### src/rtl/iotile_config_loader.sv
// Serial configuration loader for the IO tile: shifts a bitstream LSB-first,
// passes overflow bits down the daisy chain and commits whole frames to config_out.
module iotile_config_loader #(
    parameter int CONFIG_WIDTH = 36
) (
    input  logic                    clock,
    input  logic                    reset,
    input  logic                    config_shift_en,
    input  logic                    config_bit_in,
    output logic                    config_bit_out,
    input  logic                    config_commit,
    output logic [CONFIG_WIDTH-1:0] config_out,
    output logic                    config_loaded,
    output logic                    frame_error
);

    localparam int CNT_W = $clog2(CONFIG_WIDTH + 1);
    localparam logic [CNT_W-1:0] CNT_FULL = CNT_W'(CONFIG_WIDTH);
    localparam logic [CNT_W-1:0] CNT_ONE  = CNT_W'(1);

    typedef enum logic [1:0] {
        EMPTY   = 2'd0,
        PARTIAL = 2'd1,
        FULL    = 2'd2
    } state_t;

    state_t                  state;
    state_t                  state_next;
    logic [CNT_W-1:0]        cnt;
    logic [CNT_W-1:0]        cnt_next;
    logic [CONFIG_WIDTH-1:0] sr;
    logic                    commit_ok;
    logic                    commit_bad;

    // state always mirrors cnt: EMPTY at 0, FULL at CONFIG_WIDTH, PARTIAL between
    always_ff @(posedge clock) begin
        if (reset) begin
            state <= EMPTY;
            cnt   <= '0;
        end else begin
            state <= state_next;
            cnt   <= cnt_next;
        end
    end

    always_comb begin
        state_next = state;
        cnt_next   = cnt;
        commit_ok  = 1'b0;
        commit_bad = 1'b0;
        if (config_commit) begin
            // commit judges the pre-edge frame; a concurrent shift starts the next one
            commit_ok  = (state == FULL);
            commit_bad = (state != FULL);
            if (config_shift_en) begin
                cnt_next   = CNT_ONE;
                state_next = PARTIAL;
            end else begin
                cnt_next   = '0;
                state_next = EMPTY;
            end
        end else if (config_shift_en && state != FULL) begin
            cnt_next   = cnt + CNT_ONE;
            state_next = (cnt + CNT_ONE == CNT_FULL) ? FULL : PARTIAL;
        end
    end

    always_ff @(posedge clock) begin
        if (reset) begin
            sr            <= '0;
            config_out    <= '0;
            config_loaded <= 1'b0;
            frame_error   <= 1'b0;
        end else begin
            if (config_shift_en) begin
                sr <= {config_bit_in, sr[CONFIG_WIDTH-1:1]};
            end
            if (commit_ok) begin
                config_out <= sr;
            end
            config_loaded <= commit_ok;
            if (commit_ok) begin
                frame_error <= 1'b0;
            end else if (commit_bad) begin
                frame_error <= 1'b1;
            end
        end
    end

    assign config_bit_out = sr[0];

endmodule

### config.mk
export PLATFORM = asap7
export DESIGN_NAME = iotile_config_loader
export DESIGN_NICKNAME = d
export VERILOG_FILES = /design/src/rtl/iotile_config_loader.sv
export SDC_FILE = /design/constraint.sdc
export NUM_CORES = 1
export LEC_CHECK = 0
export BUFFER_PORTS_ARGS = -buffer_cell BUFx4_ASAP7_75t_R
export CAP_MARGIN = 10
export CORE_MARGIN = 0.5
export CORE_UTILIZATION = 42
export CORNER = WC
export CTS_CLUSTER_DIAMETER = 25
export CTS_CLUSTER_SIZE = 14
export DETAILED_ROUTE_END_ITERATION = 10
export GPL_TIMING_DRIVEN = 0
export PLACE_DENSITY_LB_ADDON = 0.15
export SLEW_MARGIN = 40
export SYNTH_ARGS = -nofsm -noshare
export SYNTH_HDL_FRONTEND = slang
export SYNTH_SLANG_ARGS = --single-unit
### constraint.sdc
# times in ps, capacitances in fF
create_clock -name clock -period 285 [get_ports clock]
set_input_delay 42.75 -clock clock [delete_from_list [all_inputs] [get_ports clock]]
set_output_delay 42.75 -clock clock [all_outputs]
set_load 5 [all_outputs]
After elaboration in Yosys (flattened, before gate mapping). Cells that the tools add are included.

$add $sub $neg: 1. Reductions and logical operators: 3. Muxes and demuxes: 9. Eq/ne operators: 3.

Operator list (count): 6-bit two-way mux (2); 6-bit by 1-bit adder with 6-bit output (second input constant) (1); 6-bit == test (second input constant) (1); 2-bit two-way mux (3); 1-bit two-way mux (4); 2-bit == test (second input constant) (1); 2-bit != test (second input constant) (1); 2-bit nonzero test (1); 2-bit OR reduction (1); 1-bit logical AND (1).

Flip-flop bits (word level): 82. Bits of input ports: 5. Output and inout bits: 39.

Logic depth before layout (Yosys ltp). Gate-level depths: netlist of run 1.

Depth in word-level cells: 5. Gate-level depth with buffers: 6.

Worst setup path before layout of run 1. OpenSTA, ideal clock, no wires.

Path type: register to register. From: register cnt[0]. To: register cnt[5]. Buffers on the path: 0. Required time: 255.6 ps. Setup slack: -22.8 ps. Arrival time: 278.4 ps. Cell stages (with the launch flop): 5. Library setup time: 29.4 ps. Cells stage by stage: DFFHQNx1 OR4x1 AO211x2 OAI21x1 AND3x2.

Longest elaborated chain between the ends: 3.

RTL lines: from (decl) (RTL line 29) `logic [CNT_W-1:0] cnt;`; from (signal assigned) (RTL line 42) `cnt <= cnt_next;`; 6-bit by 1-bit adder with 6-bit output (RTL line 63) `cnt_next = cnt + CNT_ONE;`; 6-bit two-way mux (RTL line 62) `end else if (config_shift_en && state != FULL) begin`; 6-bit two-way mux (RTL line 51) `if (config_commit) begin`.

Every way passes these cells. The select of a mux whose other input is x is not followed. A chain may end at the register's enable or synchronous reset.

Final worst setup path of run 1.
From: register state[1]. To: register config_out[15].

Longest elaborated chain between the ends: 2.

RTL lines: from (decl) (RTL line 27) `state_t state;`; from (signal assigned) (RTL line 41) `state <= state_next;`; 2-bit == test (RTL line 53) `commit_ok = (state == FULL);`; 1-bit two-way mux (RTL line 51); to (signal assigned) (RTL line 79) `config_out <= sr;`; to (decl) (RTL line 12) `output logic [CONFIG_WIDTH-1:0] config_out,`.

Every way passes these cells.

==> metrics.txt, run 1 <==
status=finished, violations left; failing checks=setup timing; peak supply drop=3490 uV; CTS tree=done; largest net degree at the start of global routing=13; instance count of the mapped netlist=345; Netlist cell types=26; largest family of logic cells by synthesized area=compound AO/OA/AOI/OAI gates; Worst Max-Slew Pin Slew=89.3 ps; Critical Path RT=351 ps; layout cell share with drive strength beyond 1=50.2%; Die ar.=138 sq um; gr usage total=7.47%; Setup WS pre-CTS=-36.4 ps; XOR/XNOR Fraction of Synth Area=0%; Finished Layout Cells=552; WP data arrival=376 ps; Max transition margin=72.1%; DR WL/cell=1.42 um; Synth Warn #=1; Worst setup SP type=flop; DRT antenna net count=0; post-synthesis sequential area ratio=49.1%; FP Rows=39; Leakage=1010 nW; RSZ-0062 raised after global routing=yes; DRT iter0 DRCs=103; first-pass GRT wire length=1.30 mm; clk root buf=BUFx4; Clock Latency Late Sink=91 ps; Die H=11.8 um; # H-tree levels=3; #FFs+latches synth=82; most common cell after layout, fill and taps aside=BUFx2; most frequent cells in the layout=107 x BUFx2, 82 x DFFHQNx1, 59 x INVx1, 37 x NAND2x1, 37 x OA211x2; DR WL M3=376 um; clk sinks=82; Adder-Cell Fraction of Synth Area=0%; hold_ws=18.4 ps; nets@finish=474; routed wire length=784 um; DR pass1 iterations=2; Pwr Density=7880 mW/mm^2; Post-Syn Nets=350; Cell Count Post-Placement=466; vias in the first global route=2933; diodes inserted=0; post-layout min period=310 ps; simple-gate share of the synthesized area=9.91%; CP max FO=10; Final Skew=6.05 ps; M2 Wirelength=348 um; total CTS buffers=9; Slew Limit Fails=0; clock-pin slew on the worst setup and hold paths=36 ps; PnR worst setup slack=-25.5 ps; Overflow after GRT=0; final setup fails=40; Syn-to-layout area delta=32.2%; DPL Wire Length=504 um; M4 Wirelength=41 um; Worst Path Class, Setup=reg -> reg; width of the die=11.8 um; crit end category=flop; GPL Wtd Cong=0.524; via/cell ratio=5.68; TNS Setup=-830 ps; Fin. Hold Viols=0; Tcrit/Tclk final=109%; io pins=44; DRC viols=0; Initial Utilization=43.3%; vias=3135; Hold WC Path Type=in -> reg; core area=113 sq um; Avg Inst Size Synth=0.141 sq um; compound-gate portion of the synthesized area=23.5%; Clock Path Buffers=2; cell area after synthesis=48.7 sq um; IO buf count=43; number of max-cap violations=0; post-layout util=57.2%; FMAX=3220 MHz
## final cells by class
type                            count  area, sq um
Sequential cell                    82         23.9
Timing Repair Buffer              114         11.5
Inverter                           64         2.90
Fill cell                         587         48.2
Multi-Input combinational cell    142         16.4
Clock buffer                       16         1.82
Tap cell                           78         2.27
Buffer                             56         5.53
## synthesized netlist by cell type
library cell | instances | area, sq um
OR3x1 | 2 | 0.175
NAND2x1 | 37 | 3.24
INVx2 | 2 | 0.117
DFFHQNx1 | 82 | 23.9
OAI21x1 | 4 | 0.467
OR2x2 | 1 | 0.0875
AND2x4 | 1 | 0.146
AND3x2 | 1 | 0.102
OA211x2 | 37 | 4.32
INVx1 | 61 | 2.67
NOR2x2 | 1 | 0.146
INVx3 | 1 | 0.0729
AND3x1 | 6 | 0.525
AOI21x1 | 4 | 0.467
AO211x2 | 1 | 0.233
NOR2x1 | 1 | 0.0875
OA21x2 | 3 | 0.306
OAI22x1 | 36 | 5.25
AO21x1 | 3 | 0.262
AO22x1 | 1 | 0.131
AND5x1 | 1 | 0.117
BUFx3 | 1 | 0.0875
BUFx2 | 45 | 3.28
OR4x1 | 2 | 0.204
BUFx6f | 5 | 0.729
BUFx12f | 6 | 1.57
## registers in the layout, summed over array words and instances (netlist names)
name and flops:
frame_error 1, config_out 36, config_loaded 1, cnt 6, sr 36, state 2
## where the power goes
| part | switching, mW | leakage, nW | total (mW) | internal (mW) |
|---|---|---|---|---|
| clock network | 0.0838 | 30.9 | 0.171 | 0.0875 |
| logic | 0.0231 | 759 | 0.0516 | 0.0277 |
| registers | 0.00840 | 216 | 0.285 | 0.276 |
| total | 0.115 | 1010 | 0.507 | 0.391 |
## cell families (layout without fill, tap and decap cells)
group | after synthesis | in the layout
DFF | 82 | 82
and+or+nand+nor | 53 | 53
buffers and inverters | 121 | 250
AOI/OAI and AO/OA | 89 | 89
## critical path, stage by stage (launching register included)
cell and delay, ps:
DFFHQNx1 94, BUFx3 40, OR4x1 55, BUFx6f 38, BUFx12f 33, OAI22x1 22
## per-layer routing
layer	global-route usage, %	share of wire, %	up-vias
M7	0	0	-
M6	0	0	0
M5	2.63	2.2	0
M4	2.28	5.2	32
M3	13.9	48	89
M2	18.0	44	1669
M1	-	-	1345
## metrics by stage
| stage | instance area [sq um] | total power [mW] |
|---|---|---|
| 2_1_floorplan | 48.7 | 0.335 |
| 3_3_place_gp | 55.4 | 0.342 |
| 3_5_place_dp | 55.4 | 0.343 |
| 4_1_cts | 62.0 | 0.511 |
| 5_1_grt | 64.4 | 0.522 |
| 6_report | 64.4 | 0.507 |
## path summary, 6_finish.rpt
check           start              to  slack (ps)  cells after the start
max          state[1]  config_out[15]         -25                      5
min             reset          cnt[4]          18                      4
max reg2reg  state[1]  config_out[15]         -25                      5
min reg2reg    sr[30]  config_out[30]          72                      1
## timing repair
action                                 4_1_cts  5_1_grt
setup endpoints to repair                   80       83
endpoints found under the hold margin        1        0
pin swaps                                    4        7
gates cloned                                 1        0
hold buffers                                 1        0
resized for setup                           24       54
setup buffers                               51       18
Note: power is estimated with default switching activity, not from simulation.
==> run 2, diff against run 1 <==
--- a/config.mk
+++ b/config.mk
@@ -13,7 +13,7 @@
 export CTS_CLUSTER_DIAMETER = 25
 export CTS_CLUSTER_SIZE = 14
 export DETAILED_ROUTE_END_ITERATION = 10
-export GPL_TIMING_DRIVEN = 0
+export GPL_TIMING_DRIVEN = 1
 export PLACE_DENSITY_LB_ADDON = 0.15
 export SLEW_MARGIN = 40
 export SYNTH_ARGS = -nofsm -noshare
==> metrics.txt, run 2 (synthesis results as in run 1) <==
status=finished, violations left; failing checks=setup timing; Worst R2R End=cnt[5]; cts hold-fix bufs=0 (-1); DPL Wire Length=466 um (-7.7%); R2R Setup Slk=-10 ps (+15 ps); hold_ws=7.93 ps (-10.5 ps); width of the die=11.8 um (unchanged); Int Power=0.407 mW (+4.0%); final setup fails=40 (unchanged); FMAX=3380 MHz (+5.1%); clk root buf=BUFx4; Worst setup SP type=flop; Leakage=927 nW (-7.9%); TNS Setup=-227 ps (+604 ps); Pwr Density=8720 mW/mm^2 (+11%); via/cell ratio=5.91 (+4.1%); crit-path leading delay family=simple AND/OR/NAND/NOR gates; DR WL M3=355 um (-5.6%); Max transition margin=69.0% (-3.1 points); combinational group share of total power=7.5% (-2.7 points); CP max FO=3 (-7); reg2reg path depth=4 (-1); first-pass GRT wire length=1.21 mm (-7.0%); gr usage total=6.82% (-0.65 points); GPL Wtd Cong=0.512 (-2.2%); DRT iter0 DRCs=135 (+31%); FP Rows=39 (unchanged); layout cell share with drive strength beyond 1=45.0% (-5.2 points); DRT antenna net count=0 (unchanged); vias=2985 (-4.8%); peak supply drop=4670 uV (+34%); Overflow after GRT=0 (unchanged); Syn-to-layout area delta=24.0%; diodes inserted=0 (unchanged); total net switching power=0.119 mW (+2.8%); Initial Utilization=43.3% (unchanged); Tcrit/Tclk final=104% (-5.3 points); clock-pin slew on the worst setup and hold paths=38 ps (+2 ps); io pins=44 (unchanged); DR pass1 iterations=3 (+1); DR WL/cell=1.47 um (+3.2%); RSZ-0062 raised after global routing=yes; Clock Path Buffers=2 (unchanged); clk sinks=82 (unchanged); post-placement cell area=51.8 sq um (-6.4%); Worst Max-Slew Pin Slew=99.2 ps (+9.88 ps); Largest regs=config_out: 36 flops, sr: 36 flops, cnt: 6 flops; Final Skew=6.36 ps (+0.313 ps); core area=113 sq um (unchanged); DRC viols=0 (unchanged); most common cell after layout, fill and taps aside=DFFHQNx1; Die H=11.8 um (unchanged); Slew Limit Fails=0 (unchanged); Net Sw Frac=22.5% (-0.19 points); M2 Wirelength=320 um (-8.0%); largest stage delay on the critical path=103 ps (+10 ps); fin area=60.4 sq um (-6.3%); number of max-cap violations=0 (unchanged); WP data arrival=368 ps (-8 ps); Clock Latency Late Sink=93 ps (+3 ps); Clock Power Share=38.4% (+4.6 points); PnR worst setup slack=-10.5 ps (+15.0 ps); largest net degree at the start of global routing=23 (+10); worst path cell trace=OR4x1 > AO211x2 > OAI21x1 > AND3x2; CTS tree=done; reg-to-reg startpoint=cnt[1]; slowest stage cell, crit path=DFFHQNx1; Hold WC Path Type=in -> reg; nets@finish=427 (-9.9%); routed wire length=740 um (-5.6%); Hold Path Stages=2 (-2); M4 Wirelength=38 um (-7.3%); crit end category=flop; most frequent cells in the layout=82 x DFFHQNx1, 69 x BUFx2, 59 x INVx1, 41 x BUFx6f; Worst Path Buf+Inv=0 (-3); Critical Path RT=358 ps (+7 ps); worst hold start=config_bit_in; Seq pwr share=54.0% (-2.1 points); vias in the first global route=2871 (-2.1%); Fin. Hold Viols=0 (unchanged); post-layout min period=295 ps (-15.0 ps); Worst Hold Path EP=sr[35]; IO buf count=43 (unchanged); Worst Path Class, Setup=reg -> reg; # H-tree levels=3 (unchanged); Die ar.=138 sq um (unchanged); total CTS buffers=9 (unchanged)
run 2: cell count changes in the layout (fill, tap and decap cells not counted), sizes merged:
cell	delta
BUF	-49
INV	+2
run 2: worst max path at each step:
stage | cells past startpoint | endpoint | slack [ps] | from
5_1_grt | 4 | cnt[5] | -19 | cnt[0]
3_5_place_dp | 4 | cnt[5] | -8 | cnt[1]
2_1_floorplan | 4 | cnt[5] | -23 | cnt[0]
6_report | 4 | cnt[5] | -10 | cnt[1]
3_3_place_gp | 4 | cnt[5] | -4 | cnt[1]
4_1_cts | 4 | cnt[5] | -11 | cnt[1]
run 2: power by group through the flow:
| stage | Sequential, mW | Combinational, mW | Clock, mW |
|---|---|---|---|
| 2_1_floorplan | 0.294 | 0.0406 | 0 |
| 3_5_place_dp | 0.295 | 0.0367 | 0 |
| 4_1_cts | 0.284 | 0.0384 | 0.205 |
| 5_1_grt | 0.285 | 0.0419 | 0.214 |
| 6_report | 0.284 | 0.0396 | 0.202 |
| 3_3_place_gp | 0.295 | 0.0365 | 0 |
run 2: through the flow:
step	utilization, %	setup WS [ps]	total power [mW]	cells
final	53.6	-10.5	0.526	505
after global routing	53.6	-18.7	0.540	505
after detailed placement	46.1	-7.56	0.332	433
after CTS	51.0	-10.6	0.528	482
after global placement	46.1	-4.37	0.332	433
after floorplan	-	-22.8	0.335	345
run 2: timing repair:
action,4_1_cts,5_1_grt
pin swaps,0,21
endpoints found under the setup margin,80,83
setup buffers,33,23
gates resized for setup,49,39
run 2: layout make-up:
class                   count  area [sq um]
clock buffers              14          2.06
inverters                  64          2.90
repair buffers            123          12.6
clock inverters             2         0.146
flip-flops and latches     82          23.9
well taps                  78          2.27
fillers                   582          52.2
multi-input cells         142          16.5
run 2: layer usage:
| layer | vias to the layer above | share of wire (%) | GRT usage [%] |
|---|---|---|---|
| M1 | 1251 | - | - |
| M2 | 1596 | 43 | 15.7 |
| M3 | 105 | 48 | 12.8 |
| M4 | 33 | 5.1 | 2.28 |
| M5 | 0 | 3.4 | 2.84 |
| M6 | 0 | 0 | 0 |
| M7 | - | 0 | 0 |
==> run 3, diff against run 2 <==
--- a/config.mk
+++ b/config.mk
@@ -14,6 +14,7 @@
 export CTS_CLUSTER_SIZE = 14
 export DETAILED_ROUTE_END_ITERATION = 10
 export GPL_TIMING_DRIVEN = 1
+export HOLD_SLACK_MARGIN = 12.0
 export PLACE_DENSITY_LB_ADDON = 0.15
 export SLEW_MARGIN = 40
 export SYNTH_ARGS = -nofsm -noshare
==> metrics.txt, run 3 (synthesis results as in run 1) <==
status=finished, violations left; failing checks=setup timing; Fin. Hold Viols=0 (unchanged); DRT iter0 DRCs=136 (+0.74%); Leakage=929 nW (+0.20%); DPL Wire Length=466 um (unchanged); area of the multi-input gates=16.5 sq um (unchanged); gr usage total=6.83% (+0.010 points); total CTS buffers=9 (unchanged); Die H=11.8 um (unchanged); nets@finish=429 (+0.47%); largest stage delay on the critical path=103 ps (about the same); Worst Path Class, Setup=reg -> reg; # H-tree levels=3 (unchanged); FP Rows=39 (unchanged); post-layout util=53.7% (+0.13 points); Clock Latency Late Sink=94 ps (about the same); crit end category=flop; TNS Setup=-216 ps (+10.5 ps); number of max-cap violations=0 (unchanged); clock-pin slew on the worst setup and hold paths=36 ps (-2 ps); hold_ws=19.5 ps (+11.6 ps); Register Area=23.9 sq um (unchanged); vias in the first global route=2876 (+0.17%); largest net degree at the start of global routing=23 (unchanged); DR WL/cell=1.46 um (-0.13%); DR pass1 iterations=4 (+1); Max transition margin=68.9% (about the same); CTS tree=done; clk root buf=BUFx4; Initial Utilization=43.3% (unchanged); core area=113 sq um (unchanged); width of the die=11.8 um (unchanged); vias=3009 (+0.80%); DRC viols=0 (unchanged); GPL Wtd Cong=0.512 (unchanged); Final Skew=6.74 ps (+0.377 ps); most common cell after layout, fill and taps aside=DFFHQNx1; worst path cell trace=OR4x1 > AO211x2 > OAI21x1 > AND3x2; first-pass GRT wire length=1.22 mm (+0.16%); post-placement cell area=51.8 sq um (unchanged); M4 Wirelength=40 um (+5.3%); Worst Path Buf+Inv=0 (unchanged); CP max FO=3 (unchanged); diodes inserted=0 (unchanged); Pwr Density=8700 mW/mm^2 (-0.21%); routed wire length=742 um (+0.27%); clk sinks=82 (unchanged); Syn-to-layout area delta=24.3%; io pins=44 (unchanged); Slew Limit Fails=0 (unchanged); crit-path leading delay family=simple AND/OR/NAND/NOR gates; Clock Path Buffers=2 (unchanged); slowest stage cell, crit path=DFFHQNx1; post-layout min period=296 ps (+0.671 ps); final setup fails=39 (-2.5%); Finished Layout Cells=507 (+0.40%); IO buf count=43 (unchanged); DRT antenna net count=0 (unchanged); Die ar.=138 sq um (unchanged); RSZ-0062 raised after global routing=yes; PnR worst setup slack=-11.1 ps (-0.671 ps); Cell Count Post-Placement=433 (unchanged); most frequent cells in the layout=82 x DFFHQNx1, 71 x BUFx2, 59 x INVx1, 41 x BUFx6f; Worst setup SP type=flop; fin area=60.5 sq um (+0.24%); DR WL M3=357 um (+0.56%); Largest regs=config_out: 36 flops, sr: 36 flops, cnt: 6 flops; peak supply drop=4680 uV (about the same); Critical Path RT=358 ps (about the same); Overflow after GRT=0 (unchanged); layout cell share with drive strength beyond 1=45.2% (+0.26 points); Worst Max-Slew Pin Slew=99.4 ps (+0.188 ps); M2 Wirelength=318 um (-0.63%); fill count=581 (-0.17%); Tcrit/Tclk final=104% (+0.24 points); FMAX=3380 MHz (-0.23%); WP data arrival=369 ps (about the same); via/cell ratio=5.93 (+0.41%); Hold WC Path Type=in -> reg
run 3: cell count changes in the layout (fill, tap and decap cells not counted), sizes merged:
cell  change
BUF       +2
run 3: per-stage QoR:
stage	power (mW)	worst slack, ps
floorplan	0.335	-22.8
global placement	0.332	-4.37
detailed placement	0.332	-7.56
CTS	0.528	-10.6
global route	0.540	-18.7
finish	0.526	-11.1
run 3: path summary, 6_finish.rpt:
check                            start            end  slack (ps)  cells after the start
worst max-delay path            cnt[1]         cnt[5]         -11                      4
worst max register to register  cnt[1]         cnt[5]         -11                      4
worst min register to register   sr[2]  config_out[2]          73                      1
worst min-delay path             reset         cnt[4]          20                      4
run 3: per-layer routing:
metal,vias to the layer above,track usage (%),part of all wire (%)
M2,1611,15.7,43
M3,110,12.9,48
M7,-,0,0
M6,0,0,0
M5,0,2.84,3.4
M4,33,2.31,5.4
M1,1255,-,-
run 3: worst reg2reg max path, delay by kind of cell, from the launching register on:
family	cells	stage delay, ps
AOI/OAI and AO/OA	2	66
DFF	1	103
and+or+nand+nor	2	108
run 3: repair_timing:
item	4_1_cts	5_1_grt
hold buffers	1	1
setup buffers	33	23
gates resized for setup	49	39
pin swaps	0	21
endpoints found under the hold margin	1	1
setup endpoints to repair	80	83
run 3: layout make-up:
cell class	instances	area share (%)
tap	78	3.76
clock buffer	14	3.40
clock inverter	2	0.241
timing repair buffer	125	21.1
sequential	82	39.5
inverter	64	4.80
multi-input combinational	142	27.2
run 3: report_power, final:
group / leakage [nW] / total (mW) / internal [mW] / switching [mW]
clock: 40.5 / 0.202 / 0.112 / 0.0900
sequential: 216 / 0.284 / 0.276 / 0.00844
combinational: 672 / 0.0399 / 0.0193 / 0.0199
total: 929 / 0.526 / 0.407 / 0.118
